## src/rtl/cmp_sort_ctrl.sv

```systemverilog
// Frame buffer with a bubble-sort scheduler: loads N values, sorts them ascending with one
// shared subtract-style compare per clock, then streams the sorted frame out.
module cmp_sort_ctrl #(
  parameter int unsigned N  = 8,
  parameter int unsigned W  = 4,
  parameter int unsigned CW = 8
) (
  input  logic          clk,
  input  logic          rst,
  input  logic          in_valid,
  output logic          in_ready,
  input  logic [W-1:0]  in_data,
  output logic          out_valid,
  input  logic          out_ready,
  output logic [W-1:0]  out_data,
  output logic          out_last,
  output logic          busy,
  output logic [CW-1:0] cmp_count
);

  localparam int unsigned PW = (N > 2) ? $clog2(N) : 1;
  localparam logic [PW-1:0] LastIdx  = PW'(N - 1);
  localparam logic [PW-1:0] LastPass = PW'(N - 2);

  typedef enum logic [1:0] {StLoad, StSort, StDrain} state_e;

  state_e        state;
  logic [PW-1:0] wr_ptr, rd_ptr, j, pass;
  logic          swapped;
  logic [W-1:0]  mem [N];

  logic [PW-1:0] j_nx, rd_nx, j_last;
  logic [W-1:0]  cmp_a, cmp_b, first_val;
  logic [W:0]    diff;
  logic          gt, pass_end, swapped_now;

  always_comb begin
    j_nx        = j + 1'b1;
    rd_nx       = rd_ptr + 1'b1;
    j_last      = LastPass - pass;
    cmp_a       = mem[j];
    cmp_b       = mem[j_nx];
    // A - B as A + ~B + 1: carry-out means A >= B, non-zero difference excludes equality.
    diff        = {1'b0, cmp_a} + {1'b0, ~cmp_b} + (W+1)'(1);
    gt          = diff[W] & (|diff[W-1:0]);
    pass_end    = (j == j_last);
    swapped_now = swapped | gt;
    // Entry 0 as it will look after this cycle's compare, for the first drain beat.
    first_val   = (j == '0 && gt) ? cmp_b : mem[0];
  end

  assign in_ready = (state == StLoad);

  always_ff @(posedge clk or posedge rst) begin
    if (rst) begin
      state     <= StLoad;
      wr_ptr    <= '0;
      rd_ptr    <= '0;
      j         <= '0;
      pass      <= '0;
      swapped   <= 1'b0;
      cmp_count <= '0;
      out_valid <= 1'b0;
      out_last  <= 1'b0;
      out_data  <= '0;
      busy      <= 1'b0;
      for (int i = 0; i < N; i++) mem[i] <= '0;
    end else begin
      unique case (state)
        StLoad: begin
          if (in_valid) begin
            mem[wr_ptr] <= in_data;
            if (wr_ptr == LastIdx) begin
              state     <= StSort;
              wr_ptr    <= '0;
              j         <= '0;
              pass      <= '0;
              swapped   <= 1'b0;
              cmp_count <= '0;
              busy      <= 1'b1;
            end else begin
              wr_ptr <= wr_ptr + 1'b1;
            end
          end
        end
        StSort: begin
          if (cmp_count != '1) cmp_count <= cmp_count + 1'b1;
          if (gt) begin
            mem[j]    <= cmp_b;
            mem[j_nx] <= cmp_a;
          end
          if (pass_end) begin
            if (!swapped_now || pass == LastPass) begin
              state     <= StDrain;
              rd_ptr    <= '0;
              busy      <= 1'b0;
              out_valid <= 1'b1;
              out_data  <= first_val;
              out_last  <= 1'b0;
            end else begin
              pass    <= pass + 1'b1;
              j       <= '0;
              swapped <= 1'b0;
            end
          end else begin
            j       <= j_nx;
            swapped <= swapped_now;
          end
        end
        StDrain: begin
          if (out_ready) begin
            if (rd_ptr == LastIdx) begin
              state     <= StLoad;
              wr_ptr    <= '0;
              rd_ptr    <= '0;
              out_valid <= 1'b0;
              out_last  <= 1'b0;
              out_data  <= '0;
            end else begin
              rd_ptr   <= rd_nx;
              out_data <= mem[rd_nx];
              out_last <= (rd_nx == LastIdx);
            end
          end
        end
        default: state <= StLoad;
      endcase
    end
  end

endmodule

```

## config.mk

```make
export PLATFORM = asap7
export DESIGN_NAME = cmp_sort_ctrl
export DESIGN_NICKNAME = d
export VERILOG_FILES = /design/src/rtl/cmp_sort_ctrl.sv
export SDC_FILE = /design/constraint.sdc
export NUM_CORES = 1
export LEC_CHECK = 0
export BUFFER_PORTS_ARGS = -buffer_cell BUFx2_ASAP7_75t_R
export CAP_MARGIN = 25
export CORE_MARGIN = 0.5
export CORE_UTILIZATION = 50
export CORNER = BC
export DETAILED_ROUTE_END_ITERATION = 16
export HOLD_SLACK_MARGIN = 10.0
export PLACE_DENSITY = 0.79
export SYNTH_ARGS = -nofsm -noshare
export SYNTH_HDL_FRONTEND = slang
export SYNTH_SLANG_ARGS = --single-unit
export TNS_END_PERCENT = 20
```

## constraint.sdc

```tcl
# times in ps, capacitances in fF
create_clock -name clk -period 320 [get_ports clk]
set_input_delay 32 -clock clk [delete_from_list [all_inputs] [get_ports clk]]
set_output_delay 32 -clock clk [all_outputs]
set_load 1 [all_outputs]
```

==> flow_summary.yaml, run 1 <==
sta:
  finalCritPeriodShare_pct: 97.9
  slew_violations: 0
  timing_worst_slew_pin_value_ps: 214
  max_freq_mhz: 3190
  worst_case_clock_skew_ps: 2.99
  finalHoldViolations: 0
  tns_ps: 0
  slew-limit-headroom_pct: 33.1
  final_period_minus_worst_setup_slack_ps: 313
  unrepaired_setup_endpoints_after_global_routing: "no"
  worst_slack_ps: 6.76
  setup-violations-final: 0
placed_design:
  place.detailed.hpwl_um: 1440
  pre_cts_slack_ps: 9.35
  numPortBuffers: 23
  placed_cells: 772
  globalplace.congestion: 0.649
floorplanning:
  core_region_area_um2: 149
  fp.dieArea_um2: 178
  rows: 45
  ioPinCount: 24
  start_util_pct: 51.0
  die_extent_in_x_um: 13.3
  fp.dieH_um: 13.3
setup_path:
  cp_data_arrival_time_ps: 348
  start_kind: "flip-flop"
  critPathKind: "flip-flop to flip-flop"
  endpoint_kind: "flip-flop"
  worst_ep_required_time_ps: 355
  worstPathMaxFanout: 19
detailed_routing:
  drt-initial-drc-count: 223
  detailedRoute.firstPassIterationCount: 4
  m2_length_um: 631
  post-route-drc-count: 0
  avgViaCountPerCell: 8.27
  m3WireLength_um: 938
  dr_total_vias: 6519
  final_antenna_net_count: 0
  totalWireLength_um: 1910
  wl_m4_um: 286
  post_drt_wl_per_cell_um: 2.43
synth:
  postSynthAreaPerCell_um2: 0.123
  synth_sequential_area_ratio_pct: 30.9
  ys.warnings.count: 1
  synth-seq-cells: 62
  syn_area_um2: 75.9
  synth.distinct_cells: 36
  cells_after_synthesis: 617
power:
  power_leakage_uw: 0.0448
  powerDensity_nw_per_um2: 33400
  pwr-share-seq_pct: 25.3
  power_switching_uw: 1320
  pwr-share-comb_pct: 66.9
  power.ir.vdd_worst_v: 0.00761
  internal_power_uw: 1450
  clockPowerShare_pct: 7.8
  switching_share_of_total_power_pct: 47.5
grt:
  grt_first_pass_wirelength_um: 2930
  grt_start_max_net_pins: 63
  globalRoute.totalOverflow: 0
  all_layer_gr_usage_pct: 13.3
  grt_pass1_vias: 5487
final_layout:
  area.growth.synth_to_final_pct: 9.08
  num_antenna_cells: 0
  utilization_pct: 55.6
  drive_gt1_share_pct: 28.9
  regArea_um2: 23.5
  final-instance-count-excl-fill: 788
  n_fill_cell: 786
  multi_input_area_um2: 45.5
  finish.net_count: 703
cts:
  cts.root.buffer_cell: "BUFx4_ASAP7_75t_R"
  post_cts.repair.setup_buffers: 0
  clock_path_buffers: 2
  htree_levels: 3
  clkSlewWorstSetupHoldPaths_ps: 16
  inserted_clock_buffers: 9
  clkLatencyLatePin_ps: 48
  clock_sink_count: 62
  cts_tree: "built"
run_status:
  status: "completed"
hold_path:
  min_delay_path_class: "input pin to flip-flop"
job:
  max_cap_violations: 0
stage by stage:
| step | total power (uW) | area (um^2) | hold WS, ps |
|---|---|---|---|
| 3_5_place_dp | 2520 | 81.1 | 38.9 |
| 3_3_place_gp | 2500 | 81.1 | 38.8 |
| 4_1_cts | 2740 | 82.8 | 17.8 |
| 5_1_grt | 2840 | 82.8 | 17.6 |
| 6_report | 2770 | 82.8 | 19.0 |
| 2_1_floorplan | 2370 | 78.6 | 36.1 |
power by group through the flow:
stage / Combinational [uW] / Sequential [uW] / Clock [uW]
after floorplan: 1720 / 647 / 0
after global placement: 1800 / 701 / 0
after detailed placement: 1820 / 703 / 0
after CTS: 1820 / 697 / 218
after global routing: 1900 / 710 / 230
final: 1850 / 701 / 216
metal layers:
layer | track usage (%) | part of all wire [%] | vias up
M4 | 3.12 | 15 | 63
M6 | 0 | 0.16 | 0
M7 | 0 | 0 | -
M2 | 31.7 | 33 | 3510
M3 | 26.5 | 49 | 643
M5 | 3.77 | 2.8 | 2
M1 | - | - | 2301
cells in the mapped netlist:
master / instances / area [um^2]
INVx1_ASAP7_75t_R: 65 / 2.84
DFFASRHQNx1_ASAP7_75t_R: 62 / 23.5
NAND2x1_ASAP7_75t_R: 61 / 5.34
AO21x1_ASAP7_75t_R: 59 / 5.16
OA21x2_ASAP7_75t_R: 53 / 5.41
OR3x1_ASAP7_75t_R: 34 / 2.97
OA211x2_ASAP7_75t_R: 32 / 3.73
AND2x2_ASAP7_75t_R: 31 / 2.71
AND3x1_ASAP7_75t_R: 31 / 2.71
BUFx2_ASAP7_75t_R: 30 / 2.19
AO32x1_ASAP7_75t_R: 25 / 2.92
AOI21x1_ASAP7_75t_R: 20 / 2.33
NOR2x1_ASAP7_75t_R: 18 / 1.57
OAI21x1_ASAP7_75t_R: 18 / 2.10
AND4x1_ASAP7_75t_R: 11 / 1.12
OR2x2_ASAP7_75t_R: 11 / 0.962
AOI22x1_ASAP7_75t_R: 8 / 1.17
AO221x1_ASAP7_75t_R: 7 / 1.02
OAI22x1_ASAP7_75t_R: 6 / 0.875
BUFx12f_ASAP7_75t_R: 4 / 1.05
AOI221x1_ASAP7_75t_R: 3 / 0.612
BUFx3_ASAP7_75t_R: 3 / 0.262
OR4x1_ASAP7_75t_R: 3 / 0.306
XNOR2x2_ASAP7_75t_R: 3 / 0.481
AO22x1_ASAP7_75t_R: 2 / 0.262
AOI211x1_ASAP7_75t_R: 2 / 0.350
BUFx4f_ASAP7_75t_R: 2 / 0.233
BUFx6f_ASAP7_75t_R: 2 / 0.292
MAJx2_ASAP7_75t_R: 2 / 0.262
NAND2x2_ASAP7_75t_R: 2 / 0.292
OA33x2_ASAP7_75t_R: 2 / 0.292
AO31x2_ASAP7_75t_R: 1 / 0.233
INVx2_ASAP7_75t_R: 1 / 0.0583
OR5x1_ASAP7_75t_R: 1 / 0.117
TIEHIx1_ASAP7_75t_R: 1 / 0.0437
XOR2x2_ASAP7_75t_R: 1 / 0.160
timing repair:
action	CTS	global route
resized for setup	0	1
hold endpoints to repair	3	0
hold buffers	2	0
endpoints found under the setup margin	0	5
worst max-delay path: stages (launching register included):
cell and delay [ps]:
DFFASRHQNx1_ASAP7_75t_R 54, BUFx6f_ASAP7_75t_R 24, BUFx3_ASAP7_75t_R 23, OA211x2_ASAP7_75t_R 32
OR3x1_ASAP7_75t_R 27, AOI22x1_ASAP7_75t_R 14, MAJx2_ASAP7_75t_R 20, AO21x1_ASAP7_75t_R 14
BUFx6f_ASAP7_75t_R 20, OA21x2_ASAP7_75t_R 25, OA211x2_ASAP7_75t_R 22, AO31x2_ASAP7_75t_R 17
layout by cell type, fill, tap and decap left out, types with 3 or more instances in the layout:
cell type	count
AOI21x1_ASAP7_75t_R	20
OAI22x1_ASAP7_75t_R	6
AOI221x1_ASAP7_75t_R	3
BUFx3_ASAP7_75t_R	17
NAND2x1_ASAP7_75t_R	61
DFFASRHQNx1_ASAP7_75t_R	62
BUFx6f_ASAP7_75t_R	5
AND2x2_ASAP7_75t_R	31
OA21x2_ASAP7_75t_R	53
OR4x1_ASAP7_75t_R	3
BUFx2_ASAP7_75t_R	25
XNOR2x2_ASAP7_75t_R	3
OR2x2_ASAP7_75t_R	11
NOR2x1_ASAP7_75t_R	18
BUFx4_ASAP7_75t_R	9
AOI22x1_ASAP7_75t_R	8
AO221x1_ASAP7_75t_R	7
OR3x1_ASAP7_75t_R	34
AO32x1_ASAP7_75t_R	25
OAI21x1_ASAP7_75t_R	18
INVx1_ASAP7_75t_R	64
TIEHIx1_ASAP7_75t_R	62
AO21x1_ASAP7_75t_R	58
OA211x2_ASAP7_75t_R	32
AND4x1_ASAP7_75t_R	11
AND3x1_ASAP7_75t_R	31
flip-flops by register name, summed over array words and instances, names as in the netlist:
signal and flops:
out_data 4, state 2, busy 1, out_last 1, rd_ptr 3, pass 3, j 3, cmp_count 8
swapped 1, out_valid 1, mem 32, wr_ptr 3
logic make-up (layout without fill, tap and decap cells):
family | Yosys count | in the layout | share of synthesized area, %
AOI/OAI and AO/OA | 238 | 238 | 34.8
and+or+nand+nor | 203 | 203 | 23.8
buffers and inverters | 107 | 127 | 9.12
DFF | 62 | 62 | 30.9
xor gates and xnor gates | 4 | 4 | 0.845
adders and majority gates | 2 | 2 | 0.346
other | 1 | 62 | 0.0576
path summary, 6_finish.rpt:
| path | from | endpoint | slack, ps | depth (start not counted) |
|---|---|---|---|---|
| max | j[1]$_DFFE_PP0P_ | out_data[1]$_DFFE_PP0P_ | 7 | 11 |
| min | out_ready | rd_ptr[2]$_DFFE_PP0P_ | 19 | 4 |
| max reg2reg | j[1]$_DFFE_PP0P_ | out_data[1]$_DFFE_PP0P_ | 7 | 11 |
| min reg2reg | out_last$_DFFE_PP0P_ | out_last$_DFFE_PP0P_ | 38 | 1 |
| max in group asynchronous | rst | mem[7]$_DFFE_PP0P_ | 245 | 2 |
| min in group asynchronous | rst | cmp_count[3]$_DFFE_PP0P_ | 29 | 2 |
final cells by class:
cell class	count	area share (%)
Tap cell	90	3.17
Timing Repair Buffer	47	4.88
Inverter	66	3.52
Sequential cell	62	28.4
Clock inverter	3	0.282
Multi-Input combinational cell	447	54.9
Tie cell	62	3.27
Clock buffer	11	1.60
No activity file was read; power rests on OpenSTA's default activity.
==> run 2, diff against run 1 <==
--- a/config.mk
+++ b/config.mk
@@ -8,11 +8,11 @@
 export BUFFER_PORTS_ARGS = -buffer_cell BUFx2_ASAP7_75t_R
 export CAP_MARGIN = 25
 export CORE_MARGIN = 0.5
-export CORE_UTILIZATION = 50
+export CORE_UTILIZATION = 63
 export CORNER = BC
 export DETAILED_ROUTE_END_ITERATION = 16
 export HOLD_SLACK_MARGIN = 10.0
-export PLACE_DENSITY = 0.79
+export PLACE_DENSITY = 0.93
 export SYNTH_ARGS = -nofsm -noshare
 export SYNTH_HDL_FRONTEND = slang
 export SYNTH_SLANG_ARGS = --single-unit
==> flow_summary.yaml, run 2 (synthesis gave the netlist of run 1 again) <==
setup_path:
  timing.critical_path.slowest_cell_delay_ps: 53
  critPathKind: "flip-flop to flip-flop"
  worstRegToRegCells: 11
  critical-path-slowest-cell: "DFFASRHQNx1_ASAP7_75t_R"
  r2r-end: "out_data[3]$_DFFE_PP0P_"
  endpoint_kind: "flip-flop"
  r2r_setup_slack_ps: 7
  cp_data_arrival_time_ps: 347
  worst_ep_required_time_ps: 354
  critical_path.reg2reg.startpoint: "j[1]$_DFFE_PP0P_"
  start_kind: "flip-flop"
  crit_path_frequent_cell: "OA21x2_ASAP7_75t_R"
  worstPathCellList: "BUFx3 > NOR2x1 > XNOR2x2 > OR3x1 > AOI22x1 > MAJx2 > AO21x1 > BUFx6f > OA21x2 > OA21x2 > OA33x2"
  worstPathMaxFanout: 19
floorplanning:
  die_extent_in_x_um: 12.0
  core_region_area_um2: 118
  fp.dieArea_um2: 143
  start_util_pct: 64.5
  rows: 40
  fp.dieH_um: 12.0
  ioPinCount: 24
job:
  max_cap_violations: 0
sta:
  timing_worst_slew_pin_value_ps: 208
  max_freq_mhz: 3200
  unrepaired_setup_endpoints_after_global_routing: "no"
  slew_violations: 0
  finalHoldViolations: 0
  finalCritPeriodShare_pct: 97.8
  slew-limit-headroom_pct: 35.0
  final_period_minus_worst_setup_slack_ps: 313
  tns_ps: 0
  worst_case_clock_skew_ps: 3.27
  setup-violations-final: 0
detailed_routing:
  drt-initial-drc-count: 197
  final_antenna_net_count: 0
  totalWireLength_um: 1890
  m3WireLength_um: 931
  m2_length_um: 555
  dr_total_vias: 6651
  avgViaCountPerCell: 8.55
  post_drt_wl_per_cell_um: 2.42
  wl_m4_um: 335
  post-route-drc-count: 0
  detailedRoute.firstPassIterationCount: 4
grt:
  globalRoute.totalOverflow: 0
  grt_start_max_net_pins: 63
  grt_first_pass_wirelength_um: 2900
  grtUsagem4_pct: 4.98
  grt_pass1_vias: 5639
  grtUsagem3_pct: 31.6
  grt.busiest_layer: "M2"
  grt.m2_usage_pct: 36.1
  all_layer_gr_usage_pct: 15.7
placed_design:
  numPortBuffers: 23
  globalplace.congestion: 0.652
  place.detailed.hpwl_um: 1410
  placement.cell_area_um2: 80.8
cts:
  clock_sink_count: 62
  clock_path_buffers: 2
  inserted_clock_buffers: 9
  cts.root.buffer_cell: "BUFx4_ASAP7_75t_R"
  htree_levels: 3
  clkLatencyLatePin_ps: 49
  cts_tree: "built"
  post_cts.repair.setup_buffers: 0
  clkSlewWorstSetupHoldPaths_ps: 19
final_layout:
  num_antenna_cells: 0
  flip_flop_count_of_the_largest_register_all_copies_and_words_added: 32
  layout_top_registers: "mem (32), cmp_count (8), out_data (4)"
  design_area_um2: 82.6
  commonest_non_fill_non_tap_cells_in_the_layout: "INVx1_ASAP7_75t_R, DFFASRHQNx1_ASAP7_75t_R, TIEHIx1_ASAP7_75t_R"
  finish.net_count: 701
  layout_commonest_cell: "INVx1_ASAP7_75t_R"
  area.growth.synth_to_final_pct: 8.74
  utilization_pct: 70.1
  drive_gt1_share_pct: 29.1
  regMostFlops: "mem"
power:
  power.ir.vdd_worst_v: 0.0147
  power_leakage_uw: 0.0448
  powerDensity_nw_per_um2: 33700
run_status:
  status: "completed"
hold_path:
  min_delay_path_class: "input pin to flip-flop"
  worst_hold_path.endpoint: "rd_ptr[2]$_DFFE_PP0P_"
  critical_hold_path_startpoint: "out_ready"
  worst_hold_stages: 4
==> run 2: cell types whose count changed in the layout (fill, tap and decap cells not counted), moves of 2 or more <==
cell	previous run	this run
BUFx3_ASAP7_75t_R	17	13
BUFx6f_ASAP7_75t_R	5	7
INVx4_ASAP7_75t_R	1	3
INVx5_ASAP7_75t_R	0	2
==> run 2: power breakdown <==
| group | internal (uW) | total (uW) | switching, uW |
|---|---|---|---|
| registers | 496 | 703 | 207 |
| logic | 849 | 1860 | 1010 |
| clock network | 93.3 | 219 | 125 |
| total | 1440 | 2780 | 1350 |
==> run 2: layout make-up <==
| class | instances | area [um^2] |
|---|---|---|
| multi-input cells | 447 | 45.5 |
| fillers | 588 | 35.2 |
| flip-flops and latches | 62 | 23.5 |
| repair buffers | 45 | 3.98 |
| inverters | 66 | 2.93 |
| tie cells | 62 | 2.71 |
| well taps | 80 | 2.33 |
| clock buffers | 10 | 1.09 |
| clock inverters | 6 | 0.539 |
==> run 2: through the flow <==
stage	power (uW)	hold slack, ps	setup WS [ps]	instances
2_1_floorplan	2370	36.1	31.0	678
3_3_place_gp	2490	39.1	8.90	760
3_5_place_dp	2520	39.8	2.82	760
4_1_cts	2740	17.0	8.81	778
5_1_grt	2840	17.5	1.34	778
6_report	2780	17.4	7.08	778
==> run 2: metal layers <==
layer  vias to the layer above  part of all wire, %
M1                        2299                    -
M2                        3483                   29
M3                         772                   49
M4                          91                   18
M5                           6                  3.3
M6                           0                0.053
M7                           -                    0
==> run 2: how the worst max path moves through the flow <==
stage | start | endpoint | slack [ps] | depth (start not counted)
finish | j[1]$_DFFE_PP0P_ | out_data[3]$_DFFE_PP0P_ | 7 | 11
global route | j[0]$_DFFE_PP0P_ | mem[19]$_DFFE_PP0P_ | 1 | 12
CTS | j[1]$_DFFE_PP0P_ | out_data[1]$_DFFE_PP0P_ | 9 | 11
detailed placement | j[1]$_DFFE_PP0P_ | out_data[1]$_DFFE_PP0P_ | 3 | 10
global placement | j[1]$_DFFE_PP0P_ | out_data[1]$_DFFE_PP0P_ | 9 | 10
floorplan | j[1]$_DFFE_PP0P_ | mem[19]$_DFFE_PP0P_ | 31 | 12
==> run 2: timing repair <==
action                                 4_1_cts  5_1_grt
endpoints found under the hold margin        3        0
setup endpoints to repair                    1        1
gates resized for setup                      1        1
hold buffers                                 2        0
==> run 2: worst max-delay path: cells and delay by family (launching register included) <==
family | cells | cell delay, ps
adders and majority gates | 1 | 20
DFF | 1 | 53
buffers and inverters | 2 | 42
AOI/OAI and AO/OA | 5 | 92
and+or+nand+nor | 2 | 48
xor gates and xnor gates | 1 | 37
==> run 3, diff against run 2 <==
--- a/config.mk
+++ b/config.mk
@@ -7,9 +7,9 @@
 export LEC_CHECK = 0
 export BUFFER_PORTS_ARGS = -buffer_cell BUFx2_ASAP7_75t_R
 export CAP_MARGIN = 25
-export CORE_MARGIN = 0.5
 export CORE_UTILIZATION = 63
 export CORNER = BC
+export CTS_BUF_LIST = BUFx16f_ASAP7_75t_R
 export DETAILED_ROUTE_END_ITERATION = 16
 export HOLD_SLACK_MARGIN = 10.0
 export PLACE_DENSITY = 0.93
==> flow_summary.yaml, run 3 (synthesis gave the netlist of run 1 again) <==
final_layout:
  num_antenna_cells: 0
  layout_top_registers: "mem (32), cmp_count (8), out_data (4)"
  flip_flop_count_of_the_largest_register_all_copies_and_words_added: 32
  commonest_non_fill_non_tap_cells_in_the_layout: "INVx1_ASAP7_75t_R, DFFASRHQNx1_ASAP7_75t_R, TIEHIx1_ASAP7_75t_R"
  area.growth.synth_to_final_pct: 10.9
  utilization_pct: 71.5
  finish.net_count: 701
  regMostFlops: "mem"
  design_area_um2: 84.2
  layout_commonest_cell: "INVx1_ASAP7_75t_R"
  drive_gt1_share_pct: 28.9
floorplanning:
  fp.dieArea_um2: 168
  ioPinCount: 24
  rows: 40
  fp.dieH_um: 13.0
  core_region_area_um2: 118
  die_extent_in_x_um: 13.0
  start_util_pct: 64.5
placed_design:
  numPortBuffers: 23
  pre_cts_slack_ps: 15.0
  place.detailed.hpwl_um: 1480
  globalplace.congestion: 0.690
  placement.cell_area_um2: 80.8
setup_path:
  crit_path_frequent_cell: "BUFx6f_ASAP7_75t_R"
  worstPathMaxFanout: 29
  start_kind: "flip-flop"
  worstPathCellList: "BUFx6f > BUFx6f > NAND2x1 > OA211x2 > OR3x1 > AND4x1 > AOI21x1 > AO21x1 > BUFx6f > AOI22x1 > AOI221x1 > AOI21x1"
  critical_path.reg2reg.startpoint: "j[0]$_DFFE_PP0P_"
  critPathKind: "flip-flop to flip-flop"
  critical-path-slowest-cell: "DFFASRHQNx1_ASAP7_75t_R"
  endpoint_kind: "flip-flop"
  timing.critical_path.slowest_cell_delay_ps: 42
  worst_ep_required_time_ps: 342
  cp_data_arrival_time_ps: 340
  critical_path.startpoint: "j[0]$_DFFE_PP0P_"
detailed_routing:
  wl_m4_um: 364
  post_drt_wl_per_cell_um: 2.54
  avgViaCountPerCell: 8.74
  final_antenna_net_count: 0
  post-route-drc-count: 0
  m3WireLength_um: 978
  m2_length_um: 552
  detailedRoute.firstPassIterationCount: 4
  dr_total_vias: 6800
  drt-initial-drc-count: 266
  totalWireLength_um: 1970
cts:
  clock_path_buffers: 2
  cts.root.buffer_cell: "BUFx16f_ASAP7_75t_R"
  post_cts.repair.setup_buffers: 0
  clkSlewWorstSetupHoldPaths_ps: 10
  cts_tree: "built"
  clkLatencyLatePin_ps: 38
  inserted_clock_buffers: 9
  clock_sink_count: 62
  htree_levels: 3
grt:
  grt_pass1_vias: 5644
  grt_start_max_net_pins: 63
  grt_first_pass_wirelength_um: 2990
  globalRoute.totalOverflow: 0
  all_layer_gr_usage_pct: 14.2
job:
  max_cap_violations: 0
power:
  power.ir.vdd_worst_v: 0.0150
  powerDensity_nw_per_um2: 35400
  power_leakage_uw: 0.0468
sta:
  max_freq_mhz: 3140
  slew-limit-headroom_pct: 34.8
  finalCritPeriodShare_pct: 99.5
  setup-violations-final: 0
  unrepaired_setup_endpoints_after_global_routing: "no"
  worst_case_clock_skew_ps: 3.68
  worst_slack_ps: 1.66
  tns_ps: 0
  finalHoldViolations: 0
  timing_worst_slew_pin_value_ps: 208
  slew_violations: 0
  final_period_minus_worst_setup_slack_ps: 318
hold_path:
  critical_hold_path_startpoint: "in_data[2]"
  min_delay_path_class: "input pin to flip-flop"
run_status:
  status: "completed"
==> run 3: power by group <==
| group | internal [uW] | total [uW] | leakage, uW | switching [uW] |
|---|---|---|---|---|
| clock network | 264 | 413 | 0.00326 | 149 |
| logic | 847 | 1870 | 0.0363 | 1030 |
| registers | 500 | 699 | 0.00723 | 200 |
==> run 3: cell type report <==
cell class	count	area, um^2
clock buffer	9	2.89
clock inverter	7	0.496
fill	523	33.6
inverter	66	2.92
multi-input combinational	447	45.5
sequential	62	23.5
tap	80	2.33
tie	62	2.71
timing repair buffer	45	3.89
==> run 3: metrics by stage <==
stage / hold WS (ps) / total power, uW / cells
after floorplan: 36.1 / 2370 / 678
after global placement: 38.7 / 2490 / 762
after detailed placement: 39.6 / 2520 / 762
after CTS: 19.0 / 2940 / 778
after global routing: 18.3 / 3040 / 778
final: 20.9 / 2990 / 778
==> run 3: critical path, delay by kind of cell, from the launching register on <==
kind / cells / cell delay (ps)
AO/OA/AOI/OAI: 6 / 119
flip-flops: 1 / 42
AND/OR/NAND/NOR: 3 / 61
buffers and inverters: 3 / 58
==> run 3: timing repair <==
action / in CTS / in global routing
endpoints found under the setup margin: 0 / 2
hold buffers: 0 / 0
gates resized for setup: 0 / 1
==> run 3: path summary, 6_finish.rpt <==
check,to,slack (ps),depth (start not counted)
max,mem[19]$_DFFE_PP0P_,2,12
min,mem[14]$_DFFE_PP0P_,21,3
max reg2reg,mem[19]$_DFFE_PP0P_,2,12
min reg2reg,out_last$_DFFE_PP0P_,40,1
max in group asynchronous,j[2]$_DFFE_PP0P_,236,2
min in group asynchronous,out_data[1]$_DFFE_PP0P_,42,2
==> run 3: routing by layer <==
layer / vias up / part of all wire, % / GRT usage (%)
M2: 3592 / 28 / 32.4
M7: - / 0 / 0
M5: 7 / 3.8 / 3.58
M4: 114 / 18 / 4.36
M3: 788 / 50 / 29.0
M1: 2299 / - / -
M6: 0 / 0.15 / 0
